<file path="config.mk">
export PLATFORM = ihp-sg13g2
export DESIGN_NAME = pipeline_controller
export DESIGN_NICKNAME = d
export VERILOG_FILES = /design/src/rtl/pipeline_pkg.sv /design/src/rtl/sat_counter.sv /design/src/rtl/pipeline_controller.sv
export SDC_FILE = /design/constraint.sdc
export NUM_CORES = 1
export LEC_CHECK = 0
export ABC_CLOCK_PERIOD_IN_PS = 800
export BUFFER_PORTS_ARGS = -buffer_cell sg13g2_buf_4
export CAP_MARGIN = 20
export CORE_AREA = 24 24 87 90
export DETAILED_ROUTE_END_ITERATION = 16
export DIE_AREA = 0 0 111 114
export HOLD_SLACK_MARGIN = 0.02
export SLEW_MARGIN = 10
export SYNTH_ARGS = -nofsm -noshare
export SYNTH_HDL_FRONTEND = slang
export SYNTH_HIERARCHICAL = 1
export SYNTH_SLANG_ARGS = --single-unit
</file>
<file path="constraint.sdc">
create_clock -name clk -period 0.8 [get_ports clk]
set_input_delay 0.08 -clock clk [delete_from_list [all_inputs] [get_ports clk]]
set_output_delay 0.08 -clock clk [all_outputs]
set_load 0.01 [all_outputs]
</file>
<file path="src/rtl/pipeline_pkg.sv">
// Shared types and constants for the pipeline hazard sequencing logic.
package pipeline_pkg;

  localparam int unsigned STALL_REQ_W = 2;

  // Requested stall lengths from hazard detection; 2'd3 behaves as STALL_TWO.
  localparam logic [STALL_REQ_W-1:0] STALL_NONE = 2'd0;
  localparam logic [STALL_REQ_W-1:0] STALL_ONE  = 2'd1;
  localparam logic [STALL_REQ_W-1:0] STALL_TWO  = 2'd2;

  typedef enum logic [0:0] {
    CTRL_RUN    = 1'b0,
    CTRL_STALL2 = 1'b1
  } ctrl_state_t;

endpackage : pipeline_pkg

</file>
<file path="src/rtl/sat_counter.sv">
// Saturating up-counter with synchronous active-high clear.
module sat_counter #(
  parameter int unsigned WIDTH = 32
) (
  input  logic             clk,
  input  logic             reset,
  input  logic             inc,
  output logic [WIDTH-1:0] count
);

  // Count qualifying cycles, holding at all-ones instead of wrapping.
  always_ff @(posedge clk) begin
    if (reset) begin
      count <= '0;
    end else if (inc && (count != {WIDTH{1'b1}})) begin
      count <= count + WIDTH'(1);
    end
  end

endmodule : sat_counter

</file>
<file path="src/rtl/pipeline_controller.sv">
// Hazard sequencing controller: turns stall/flush/memory-wait requests into
// stage-register write enables and bubble/flush controls. Optional performance
// counters are built when PIPELINE_CTRL_PERF_EN is defined.
module pipeline_controller
  import pipeline_pkg::*;
#(
  parameter int unsigned PERF_WIDTH = 32
) (
  input  logic                   clk,
  input  logic                   reset,
  input  logic [STALL_REQ_W-1:0] ID_StallReq,
  input  logic                   ID_FlushReq,
  input  logic                   IF_MemBusy,
  input  logic                   MEM_MemBusy,
  output logic                   PC_Write,
  output logic                   PC_Redirect,
  output logic                   IFID_Write,
  output logic                   IFID_Flush,
  output logic                   IDEX_Bubble,
  output logic                   IDEX_Write,
  output logic                   EXMEM_Write,
  output logic                   MEMWB_Write,
  output logic                   Stall_Active
`ifdef PIPELINE_CTRL_PERF_EN
  ,
  output logic [PERF_WIDTH-1:0]  Perf_StallCycles,
  output logic [PERF_WIDTH-1:0]  Perf_Flushes,
  output logic [PERF_WIDTH-1:0]  Perf_FreezeCycles
`endif
);

  ctrl_state_t state;
  ctrl_state_t state_next;

  // Reject a zero-width counter configuration at elaboration.
  if (PERF_WIDTH < 1) begin : g_bad_perf_width
    $error("pipeline_controller: PERF_WIDTH must be at least 1");
  end

  // State register; reset discards any pending second stall cycle.
  always_ff @(posedge clk) begin
    if (reset) begin
      state <= CTRL_RUN;
    end else begin
      state <= state_next;
    end
  end

  // Priority-ordered control decode and next-state logic.
  always_comb begin
    PC_Write     = 1'b1;
    PC_Redirect  = 1'b0;
    IFID_Write   = 1'b1;
    IFID_Flush   = 1'b0;
    IDEX_Bubble  = 1'b0;
    IDEX_Write   = 1'b1;
    EXMEM_Write  = 1'b1;
    MEMWB_Write  = 1'b1;
    Stall_Active = 1'b0;
    state_next   = state;

    if (reset) begin
      PC_Write   = 1'b0;
      IFID_Write = 1'b0;
      IFID_Flush = 1'b1;
      IDEX_Bubble = 1'b1;
      state_next = CTRL_RUN;
    end else if (MEM_MemBusy) begin
      // Freeze: hold every stage; pending requests are re-presented later.
      PC_Write    = 1'b0;
      IFID_Write  = 1'b0;
      IDEX_Write  = 1'b0;
      EXMEM_Write = 1'b0;
      MEMWB_Write = 1'b0;
    end else if (state == CTRL_STALL2) begin
      PC_Write     = 1'b0;
      IFID_Write   = 1'b0;
      IDEX_Bubble  = 1'b1;
      Stall_Active = 1'b1;
      state_next   = CTRL_RUN;
    end else if (ID_StallReq != STALL_NONE) begin
      // Branch operands are stale while stalling, so a flush is not honoured.
      PC_Write    = 1'b0;
      IFID_Write  = 1'b0;
      IDEX_Bubble = 1'b1;
      if (ID_StallReq >= STALL_TWO) begin
        state_next = CTRL_STALL2;
      end
    end else if (ID_FlushReq) begin
      // Redirect wins over an outstanding fetch; that fetch is abandoned.
      PC_Redirect = 1'b1;
      IFID_Flush  = 1'b1;
    end else if (IF_MemBusy) begin
      PC_Write   = 1'b0;
      IFID_Flush = 1'b1;
    end
  end

`ifdef PIPELINE_CTRL_PERF_EN
  logic stall_inc;
  logic flush_inc;
  logic freeze_inc;

  // Qualify each counter with the decode rule it tracks.
  always_comb begin
    freeze_inc = !reset && MEM_MemBusy;
    stall_inc  = !reset && !MEM_MemBusy &&
                 ((state == CTRL_STALL2) || (ID_StallReq != STALL_NONE));
    flush_inc  = !reset && !MEM_MemBusy && (state == CTRL_RUN) &&
                 (ID_StallReq == STALL_NONE) && ID_FlushReq;
  end

  sat_counter #(.WIDTH(PERF_WIDTH)) u_stall_cnt (
    .clk   (clk),
    .reset (reset),
    .inc   (stall_inc),
    .count (Perf_StallCycles)
  );

  sat_counter #(.WIDTH(PERF_WIDTH)) u_flush_cnt (
    .clk   (clk),
    .reset (reset),
    .inc   (flush_inc),
    .count (Perf_Flushes)
  );

  sat_counter #(.WIDTH(PERF_WIDTH)) u_freeze_cnt (
    .clk   (clk),
    .reset (reset),
    .inc   (freeze_inc),
    .count (Perf_FreezeCycles)
  );
`endif

endmodule : pipeline_controller

</file>
Word level (Yosys, flattened, before mapping)

Cells that the tools add are included.

Register bits: 1
Input port bits: 7
Output and inout bits: 9
Logic and storage cells: 36

$lt $le $gt $ge: 1
Mux-type cells: 33
Reductions and logical operators: 1

Operator list:

| operator           | count |
|---|---|
| $mux 1             | 33 |
| $ge 2x2->1 const B | 1 |
| $reduce_bool 2->1  | 1 |

Depth between registers and ports, before layout

Gate-level depths: netlist (run 1).

Word-level depth: 6
Mapped depth: 3
Gate-level depth less buffers: 3

Least setup slack after synthesis (run 1)

No wires, ideal clock.

Path kind: register -> output
Start: register state
End: output PC_Redirect
Arrival time: 0.618 ns
Data required time: 0.720 ns
Setup slack: 0.102 ns
Stages on the path, launching flop included: 4
Path buffers: 0
Cell sequence: dfrbpq_1 > or3_2 > nor3_2 > and2_1

Word-level cells in the longest chain between the ends: 3

Ends and longest elaborated chain:

| what                     | line                      | RTL |
|---|---|---|
| start: declaration       | pipeline_controller.sv:32 | `ctrl_state_t state;` |
| start signal: assignment | pipeline_controller.sv:45 | `state <= state_next;` |
| $mux 1                   | pipeline_controller.sv:75 | `end else if (state == CTRL_STALL2) begin` |
| $mux 1                   | pipeline_controller.sv:68 | `end else if (MEM_MemBusy) begin` |
| $mux 1                   | pipeline_controller.sv:62 | `if (reset) begin` |
| end: declaration         | pipeline_controller.sv:16 | `output logic PC_Redirect,` |

No other way between the ends.

Final worst setup path (run 1)

Same ends and word-level chain as after synthesis.

==> metrics.txt, run 1 <==
status complete, no violations; hold crit path type input port to flip-flop; largest net degree at the start of global routing 6; DR vias/cell 4.919; cell count after synthesis 20; most flop-heavy register state; Worst R2R Start state; Rows 16; Max stage delay on crit path 180 ps; die width roughly 110 um; routed vias roughly 180; Max Cap Viol 0; startpoint types flip-flop; initial antenna violation count 0; sequential cell power 0.0735 mW; dpl ws 5.499 ps; WHS Path Cells 2; worst path cell trace or3_2 -> nor3_2 -> and2_1 -> buf_4; most common cell after layout, fill and taps aside buf_4; Worst EP arrival 680 ps; r2r endpoint state; CP endpoint kind primary output; combinational power share 0.486; drt pass-1 iters 2; Clock Skew 0 ps; slew at the pin closest to its max-slew limit 105.3 ps; Fillers 304; hold path start reset; gr ovfl total 0; Worst EP required between 700 and 800 ps; Yosys reg bits 1; share of cells above drive strength 1 0.4865; Setup-failing EPs final 0; setup ws final 37.86 ps; post-route minimum period 762.1 ps; unrepaired setup endpoints after global routing true; register area 50.80 um^2; mapped cell area approximately 220 um^2; Buf/Inv on CP 1; Top pwr grp sequential cells; area of the die 12,650 um^2; R2R Setup Slk 300 ps; global-route wire length before repair 1281 um; CP top delay family simple AND/OR/NAND/NOR gates; Stages on worst setup path 4; Max IR drop VDD roughly 0.002 V; Slowest-stage cell, CP or3_2; max-slew violations 0; Metal4 WL 5 um; vias in the first global route 189; Slew headroom 0.9580; area added between synthesis and finish 111.7%; WHS 230.7 ps; multi-input logic area 130.6 um^2; Detailed Place HPWL 873.1 um; Static Leakage ~210 nW; Comb power 0.0697 mW; PwrDens between 300 and 400 nW/um^2; latest clock arrival within the worst-skew pair 0 ps; commonest non-fill, non-tap cells in the layout buf_4 (14), buf_1 (4), inv_1 (3); Psw 0.02942 mW; biggest regs state (1); tap cells 0; Layout Nets 46; number of flip-flops in the largest register 1; crit path kind flip-flop to primary output; Reg power frac 0.512; # diodes 0; routed len/inst 26.43 um; Die Ht 114 um; endpoints failing hold 0; Int Pwr ~0.11 mW; period utilisation layout 0.9527; Metal2 WL 241 um; clk slew on worst S/H paths 0 ps; FF-to-FF path depth 3; Hold Path Sink state; GRT Util Overall 0.009614; Syn Area/Cell ~11 um^2; final WL between 900 and 1000 um; Sw Ratio 0.2053; post-route DRC violation count 0; CP max FO 3; max-fanout violation count 0; DRT antenna net count 0; Peak Freq 1312 MHz; Ys Warns 3; Metal3 routed WL 731 um; post-synthesis sequential area ratio 0.2250; Synth Net Count 27; setup TNS 0 ps; core area 3803 um^2; Final Power 0.1433 mW; DR iter-0 viols 15; gpl congestion ~0.53; Netlist cell types 14; buffers added on ports 15; Starting Density 0.05725; I/O pins 16
[timing repair]
item / 4_1_cts / 5_1_grt
hold buffers: 0 / 0
setup endpoints to repair: 0 / 2
setup buffers: 0 / 4
gates resized for setup: 0 / 2
[worst register-to-register path: stages (launching register included)]
cell      delay, ps
dfrbpq_2        170
inv_1            50
nand3_1          70
a21oi_1          80
[worst max-delay path by stage]
stage	startpoint	endpoint	slack, ps
floorplan	state	PC_Redirect	100
global placement	state	PC_Redirect	30
detailed placement	state	PC_Redirect	5
CTS	state	PC_Redirect	3
global route	state	PC_Write	-30
finish	state	PC_Redirect	40
[metrics by stage]
| stage | util | instances | cell area (um^2) |
|---|---|---|---|
| 2_1_floorplan | - | 20 | 217.7 |
| 3_3_place_gp | 0.1107 | 33 | 420.9 |
| 3_5_place_dp | 0.1107 | 33 | 420.9 |
| 4_1_cts | 0.1107 | 33 | 420.9 |
| 5_1_grt | 0.1212 | 37 | 460.9 |
| 6_report | 0.1212 | 37 | 460.9 |
[cells by family (layout without fill, tap and decap cells)]
kind of cell           count (synthesis)  in the layout  synth area share
other                                  1              1           0.03333
buffers and inverters                  5             22            0.1417
DFF                                    1              1            0.2250
and+or+nand+nor                        9              9            0.4167
AOI/OAI and AO/OA                      4              4            0.1833
[cell type report]
type,instances,share of cell area
multi-input cells,13,0.2835
flip-flops and latches,1,0.1102
tie cells,1,0.01575
repair buffers,19,0.5551
inverters,3,0.03543
[synthesized netlist by cell type]
master | number | area [um^2]
dfrbpq_1 | 1 | 48.99
tiehi | 1 | 7.258
nand3_1 | 1 | 9.072
or3_2 | 1 | 14.52
a21oi_1 | 1 | 9.072
o21ai_1 | 2 | 18.14
inv_1 | 3 | 16.33
nor3_2 | 1 | 16.33
and2_1 | 2 | 18.14
nand2_1 | 2 | 14.52
buf_1 | 2 | 14.52
nand2b_1 | 1 | 9.072
a21o_1 | 1 | 12.70
nor3_1 | 1 | 9.072
[power by group through the flow]
stage                     clock [mW]  sequential [mW]  combinational (mW)
after floorplan                    0           0.0722              0.0213
after global placement             0           0.0725              0.0644
after detailed placement           0           0.0726              0.0656
after CTS                          0           0.0726              0.0660
after global routing               0           0.0735              0.0762
[metal layers]
layer   share of wire  track usage  vias to the layer above
Metal1              -            -                       97
Metal2           0.25     0.009256                       81
Metal3           0.75      0.02643                        4
Metal4         0.0051            0                        0
Metal5              0            0                        -
No activity file was read; power rests on OpenSTA's default activity.
==> inputs of run 2 (changes only) <==
--- a/config.mk
+++ b/config.mk
@@ -11,6 +11,7 @@
 export CORE_AREA = 24 24 87 90
 export DETAILED_ROUTE_END_ITERATION = 16
 export DIE_AREA = 0 0 111 114
+export GPL_TIMING_DRIVEN = 0
 export HOLD_SLACK_MARGIN = 0.02
 export SLEW_MARGIN = 10
 export SYNTH_ARGS = -nofsm -noshare
==> metrics.txt, run 2 (synthesized netlist as in run 1, its figures left out) <==
area added between synthesis and finish 119.2% (was 111.7%); WHS Path Cells 2 (unchanged); number of flip-flops in the largest register 1 (unchanged); most common cell after layout, fill and taps aside buf_4 (unchanged); max-fanout violation count 0 (unchanged); DR iter-0 viols 10 (was 15); biggest regs state (1) (unchanged); Setup-failing EPs final 0 (unchanged); Int Pwr 0.1149 mW (was 0.1137 mW); Sw Ratio 0.2039 (was 0.2053); I/O pins 16 (unchanged); Final Instance Area 477.2 um^2 (was 460.9 um^2); share of cells above drive strength 1 0.4737 (was 0.4865); Layout Nets 47 (was 46); slew at the pin closest to its max-slew limit 107.1 ps (was 105.3 ps); Worst EP arrival 680 ps (about the same); Slew headroom 0.9573 (was 0.9580); Worst R2R Start state (unchanged); CP max FO 3 (unchanged); global-route wire length before repair 1317 um (was 1281 um); crit path kind flip-flop to primary output (unchanged); PwrDens 303.1 nW/um^2 (was 311.0 nW/um^2); Metal2 WL 245 um (was 241 um); CP endpoint kind primary output (unchanged); hold path start reset (unchanged); hold crit path type input port to flip-flop (unchanged); initial antenna violation count 0 (unchanged); final cell count without fillers 38 (was 37); r2r endpoint state (unchanged); # diodes 0 (unchanged); Worst EP required 720 ps (about the same); GRT Util Overall 0.009860 (was 0.009614); Util after Layout 0.1255 (was 0.1212); Rows 16 (unchanged); die width 111 um (unchanged); post-route DRC violation count 0 (unchanged); FF-to-FF path depth 3 (unchanged); largest net degree at the start of global routing 6 (unchanged); sequential cell power 0.0735 mW (about the same); Hold Path Sink state (unchanged); Die Ht 114 um (unchanged); Comb power 0.0710 mW (was 0.0697 mW); Clock Skew 0 ps (unchanged); gr ovfl total 0 (unchanged); multi-input logic area 130.6 um^2 (unchanged); R2R Setup Slk 320 ps (was 300 ps); DR vias/cell 4.842 (was 4.919); routed vias 184 (was 182); endpoints failing hold 0 (unchanged); latest clock arrival within the worst-skew pair 0 ps (about the same); unrepaired setup endpoints after global routing true (unchanged); Fillers 296 (was 304); Static Leakage 210.3 nW (was 209.3 nW); setup TNS 0 ps (unchanged); Psw 0.02950 mW (was 0.02942 mW); Peak Freq 1317 MHz (was 1312 MHz); CTS Hold Bufs 0 (unchanged); final WL 980 um (was 978 um); startpoint types flip-flop (unchanged); vias in the first global route 185 (was 189); Metal3 routed WL 722 um (was 731 um); routed len/inst 25.79 um (was 26.43 um); Metal4 WL 12 um (was 5 um); Max Cap Viol 0 (unchanged); register area 50.80 um^2 (unchanged); Max IR drop VDD 0.001816 V (was 0.002014 V); Detailed Place HPWL 893.7 um (was 873.1 um); combinational power share 0.491 (was 0.486); most flop-heavy register state (unchanged); DRT antenna net count 0 (unchanged); core area 3803 um^2 (unchanged); clk slew on worst S/H paths 0 ps (about the same); area of the die 12,650 um^2 (unchanged); dpl cells 35 (was 33); Reg power frac 0.508 (was 0.512); Top pwr grp sequential cells (unchanged); status complete, no violations (unchanged); setup ws final 40.52 ps (was 37.86 ps); max-slew violations 0 (unchanged); placed inst area 435.5 um^2 (was 420.9 um^2); Starting Density 0.05725 (unchanged); buffers added on ports 15 (unchanged); drt pass-1 iters 2 (unchanged); period utilisation layout 0.9493 (was 0.9527); commonest non-fill, non-tap cells in the layout buf_4 (13), buf_1 (5), inv_1 (3) (was buf_4 (14), buf_1 (4), inv_1 (3)); tap cells 0 (unchanged); gpl congestion 0.5347 (was 0.5339); dpl ws 3.345 ps (was 5.499 ps); post-route minimum period 759.5 ps (was 762.1 ps)
-- run 2: cell types whose count changed in the layout (fill, tap and decap cells not counted) --
cell,delta
buf_8,+1
buf_4,-1
buf_1,+1
-- run 2: power by group through the flow --
stage / Clock [mW] / Sequential [mW] / Combinational, mW
after global routing: 0 / 0.0737 / 0.0780
after floorplan: 0 / 0.0722 / 0.0213
after CTS: 0 / 0.0728 / 0.0687
after global placement: 0 / 0.0725 / 0.0664
after detailed placement: 0 / 0.0727 / 0.0677
-- run 2: worst max-delay path: stages, from the launching register on --
cell      delay (ps)
dfrbpq_2         170
or3_2            200
nor3_2           110
and2_1           130
buf_8             80
-- run 2: stage by stage --
step	total power, mW	hold slack [ps]
after detailed placement	0.1404	230.1
final	0.1446	230.1
after floorplan	0.09354	132.7
after global placement	0.1388	227.1
after CTS	0.1415	230.4
after global routing	0.1518	244.8
-- run 2: worst max path at each step --
stage	startpoint	end
2_1_floorplan	state	PC_Redirect
3_3_place_gp	state	PC_Redirect
3_5_place_dp	state	PC_Write
4_1_cts	state	PC_Write
5_1_grt	state	PC_Write
6_report	state	PC_Write
-- run 2: area by class of cell --
| type | count | area share |
|---|---|---|
| sequential | 1 | 0.1065 |
| timing repair buffer | 18 | 0.5399 |
| buffer | 2 | 0.03042 |
| inverter | 3 | 0.03422 |
| tie | 1 | 0.01521 |
| multi-input combinational | 13 | 0.2738 |
-- run 2: metal layers --
metal   up-vias  global-route usage  share of wire
Metal2       82             0.01041           0.25
Metal4        0                   0          0.012
Metal3        4             0.02643           0.74
Metal1       98                   -              -
Metal5        -                   0              0
-- run 2: repair_timing --
item,in CTS,in global routing
hold endpoints to repair,0,0
setup endpoints to repair,1,3
resized for setup,0,3
pin swaps,3,4
setup buffers,1,2
==> inputs of run 3 (changes only) <==
--- a/config.mk
+++ b/config.mk
@@ -5,6 +5,7 @@
 export SDC_FILE = /design/constraint.sdc
 export NUM_CORES = 1
 export LEC_CHECK = 0
+export ABC_AREA = 1
 export ABC_CLOCK_PERIOD_IN_PS = 800
 export BUFFER_PORTS_ARGS = -buffer_cell sg13g2_buf_4
 export CAP_MARGIN = 20
==> metrics.txt, run 3 <==
gpl congestion 0.5369 (was 0.5347); Netlist cell types 14 (unchanged); post-route DRC violation count 0 (unchanged); CP max FO 3 (unchanged); Psw 0.03462 mW (was 0.02950 mW); most common cell in the netlist nor3_1 (was inv_1); unrepaired setup endpoints after global routing false (was true); initial antenna violation count 0 (unchanged); Util after Layout 0.1226 (was 0.1255); cell count after synthesis 26 (was 20); die width 111 um (unchanged); postcts setup bufs 0 (was 1); max-slew violations 0 (unchanged); R2R Setup Slk 300 ps (was 320 ps); I/O pins 16 (unchanged); final cell count without fillers 41 (was 38); share of cells above drive strength 1 0.4390 (was 0.4737); Synth Net Count 33 (was 27); area of the die 12,650 um^2 (unchanged); number of flip-flops in the largest register 1 (unchanged); GRT Util Overall 0.01060 (was 0.009860); post-synthesis sequential area ratio 0.1915 (was 0.2250); setup TNS 0 ps (unchanged); Peak Freq 1430 MHz (was 1317 MHz); Worst EP arrival 620 ps (was 680 ps); final WL 1001 um (was 980 um); Synth area leaders dfrbpq_1 (19%), nor3_1 (18%), nand2_1 (8.5%) (was dfrbpq_1 (22%), and2_1 (8.3%), o21ai_1 (8.3%)); status complete, no violations (unchanged); clk slew on worst S/H paths 0 ps (about the same); max-fanout violation count 0 (unchanged); buffers added on ports 14 (was 15); Slew headroom 0.9435 (was 0.9573); Setup-failing EPs final 0 (unchanged); Top FF cell, synth dfrbpq_1 (unchanged); Detailed Place HPWL 943.9 um (was 893.7 um); Ys Warns 3 (unchanged); combinational power share 0.494 (was 0.491); crit path kind flip-flop to primary output (unchanged); startpoint types flip-flop (unchanged); Static Leakage 210.7 nW (was 210.3 nW); Int Pwr 0.1118 mW (was 0.1149 mW); vias in the first global route 218 (was 185); Clock Skew 0 ps (unchanged); Die Ht 114 um (unchanged); core area 3803 um^2 (unchanged); largest net degree at the start of global routing 9 (was 6); most flop-heavy register state (unchanged); post-synth top area share 0.1915 (was 0.2250); Syn Area/Cell 9.840 um^2 (was 10.89 um^2); tap cells 0 (unchanged); Max IR drop VDD 0.002524 V (was 0.001816 V); hold crit path type input port to flip-flop (unchanged); Layout Nets 50 (was 47); routed vias 209 (was 184); latest clock arrival within the worst-skew pair 0 ps (about the same); Reg power frac 0.505 (was 0.508); routed len/inst 24.41 um (was 25.79 um); dpl cells 41 (was 35); commonest non-fill, non-tap cells in the layout buf_4 (15), nor3_1 (5) (was buf_4 (13), buf_1 (5), inv_1 (3)); post-synth top area cell dfrbpq_1 (unchanged); Post-synth top cells nor3_1 (5), inv_1 (3), nand2_1 (3), nor2_1 (3) (was inv_1 (3), and2_1 (2), buf_1 (2), nand2_1 (2), o21ai_1 (2)); area added between synthesis and finish 82.27% (was 119.2%); Sw Ratio 0.2360 (was 0.2039); WHS 238.3 ps (was 230.1 ps); DR iter-0 viols 9 (was 10); Max Cap Viol 0 (unchanged); period utilisation layout 0.8739 (was 0.9493); Top pwr grp sequential cells (unchanged); DRT antenna net count 0 (unchanged); CP endpoint kind primary output (unchanged); slew at the pin closest to its max-slew limit 141.8 ps (was 107.1 ps); # diodes 0 (unchanged); sequential cell power 0.0741 mW (was 0.0735 mW); gr ovfl total 0 (unchanged); Starting Density 0.06727 (was 0.05725); Worst EP required 720 ps (about the same); mapped cell area 255.8 um^2 (was 217.7 um^2); post-route minimum period 699.1 ps (was 759.5 ps); Post-CTS Resized 0 (unchanged); DR vias/cell 5.098 (was 4.842); drt pass-1 iters 4 (was 2); endpoints failing hold 0 (unchanged); CTS Hold Bufs 0 (unchanged); PwrDens 314.6 nW/um^2 (was 303.1 nW/um^2); Rows 16 (unchanged); Final Power 0.1467 mW (was 0.1446 mW); biggest regs state (1) (unchanged); global-route wire length before repair 1440 um (was 1317 um); Comb power 0.0724 mW (was 0.0710 mW); most common cell after layout, fill and taps aside buf_4 (unchanged); Yosys reg bits 1 (unchanged)
[run 3: per-layer routing]
layer,vias to the layer above,GRT usage,routed length [um]
Metal1,109,-,-
Metal2,100,0.01234,225
Metal3,0,0.02756,776
Metal4,0,0,0
Metal5,-,0,0
[run 3: layout make-up]
type                            count  area [um^2]
Fill cell                         292         3337
Buffer                              3        29.03
Inverter                            5        34.47
Multi-Input combinational cell     16        136.1
Tie cell                            1        7.258
Timing Repair Buffer               15        210.5
Sequential cell                     1        48.99
[run 3: worst max-delay path: stages, from the launching register on]
cell and delay (ps):
dfrbpq_1 180, inv_2 50, nand3_1 130, nor3_1 130, buf_4 130
[run 3: logic make-up after synthesis]
| family | synth area share |
|---|---|
| buffers and inverters | 0.2482 |
| flip-flops | 0.1915 |
| AO/OA/AOI/OAI | 0.1064 |
| AND/OR/NAND/NOR | 0.4255 |
| other | 0.02837 |
[run 3: final timing paths]
kind              depth (start not counted)     endpoint  start
setup / recovery                          4  PC_Redirect  state
hold / removal                            2        state  reset
setup reg to reg                          3        state  state
hold reg to reg                           2        state  state
[run 3: power groups by stage]
| stage | logic (mW) | registers (mW) | clock network [mW] |
|---|---|---|---|
| 2_1_floorplan | 0.0279 | 0.0737 | 0 |
| 3_3_place_gp | 0.0708 | 0.0738 | 0 |
| 3_5_place_dp | 0.0733 | 0.0739 | 0 |
| 4_1_cts | 0.0736 | 0.0739 | 0 |
| 5_1_grt | 0.0799 | 0.0743 | 0 |
[run 3: stage by stage]
stage	cell area, um^2	worst slack [ps]
2_1_floorplan	255.8	248.1
3_3_place_gp	459.0	119.9
3_5_place_dp	466.3	104.6
4_1_cts	466.3	102.5
5_1_grt	466.3	30.72
6_report	466.3	100.9
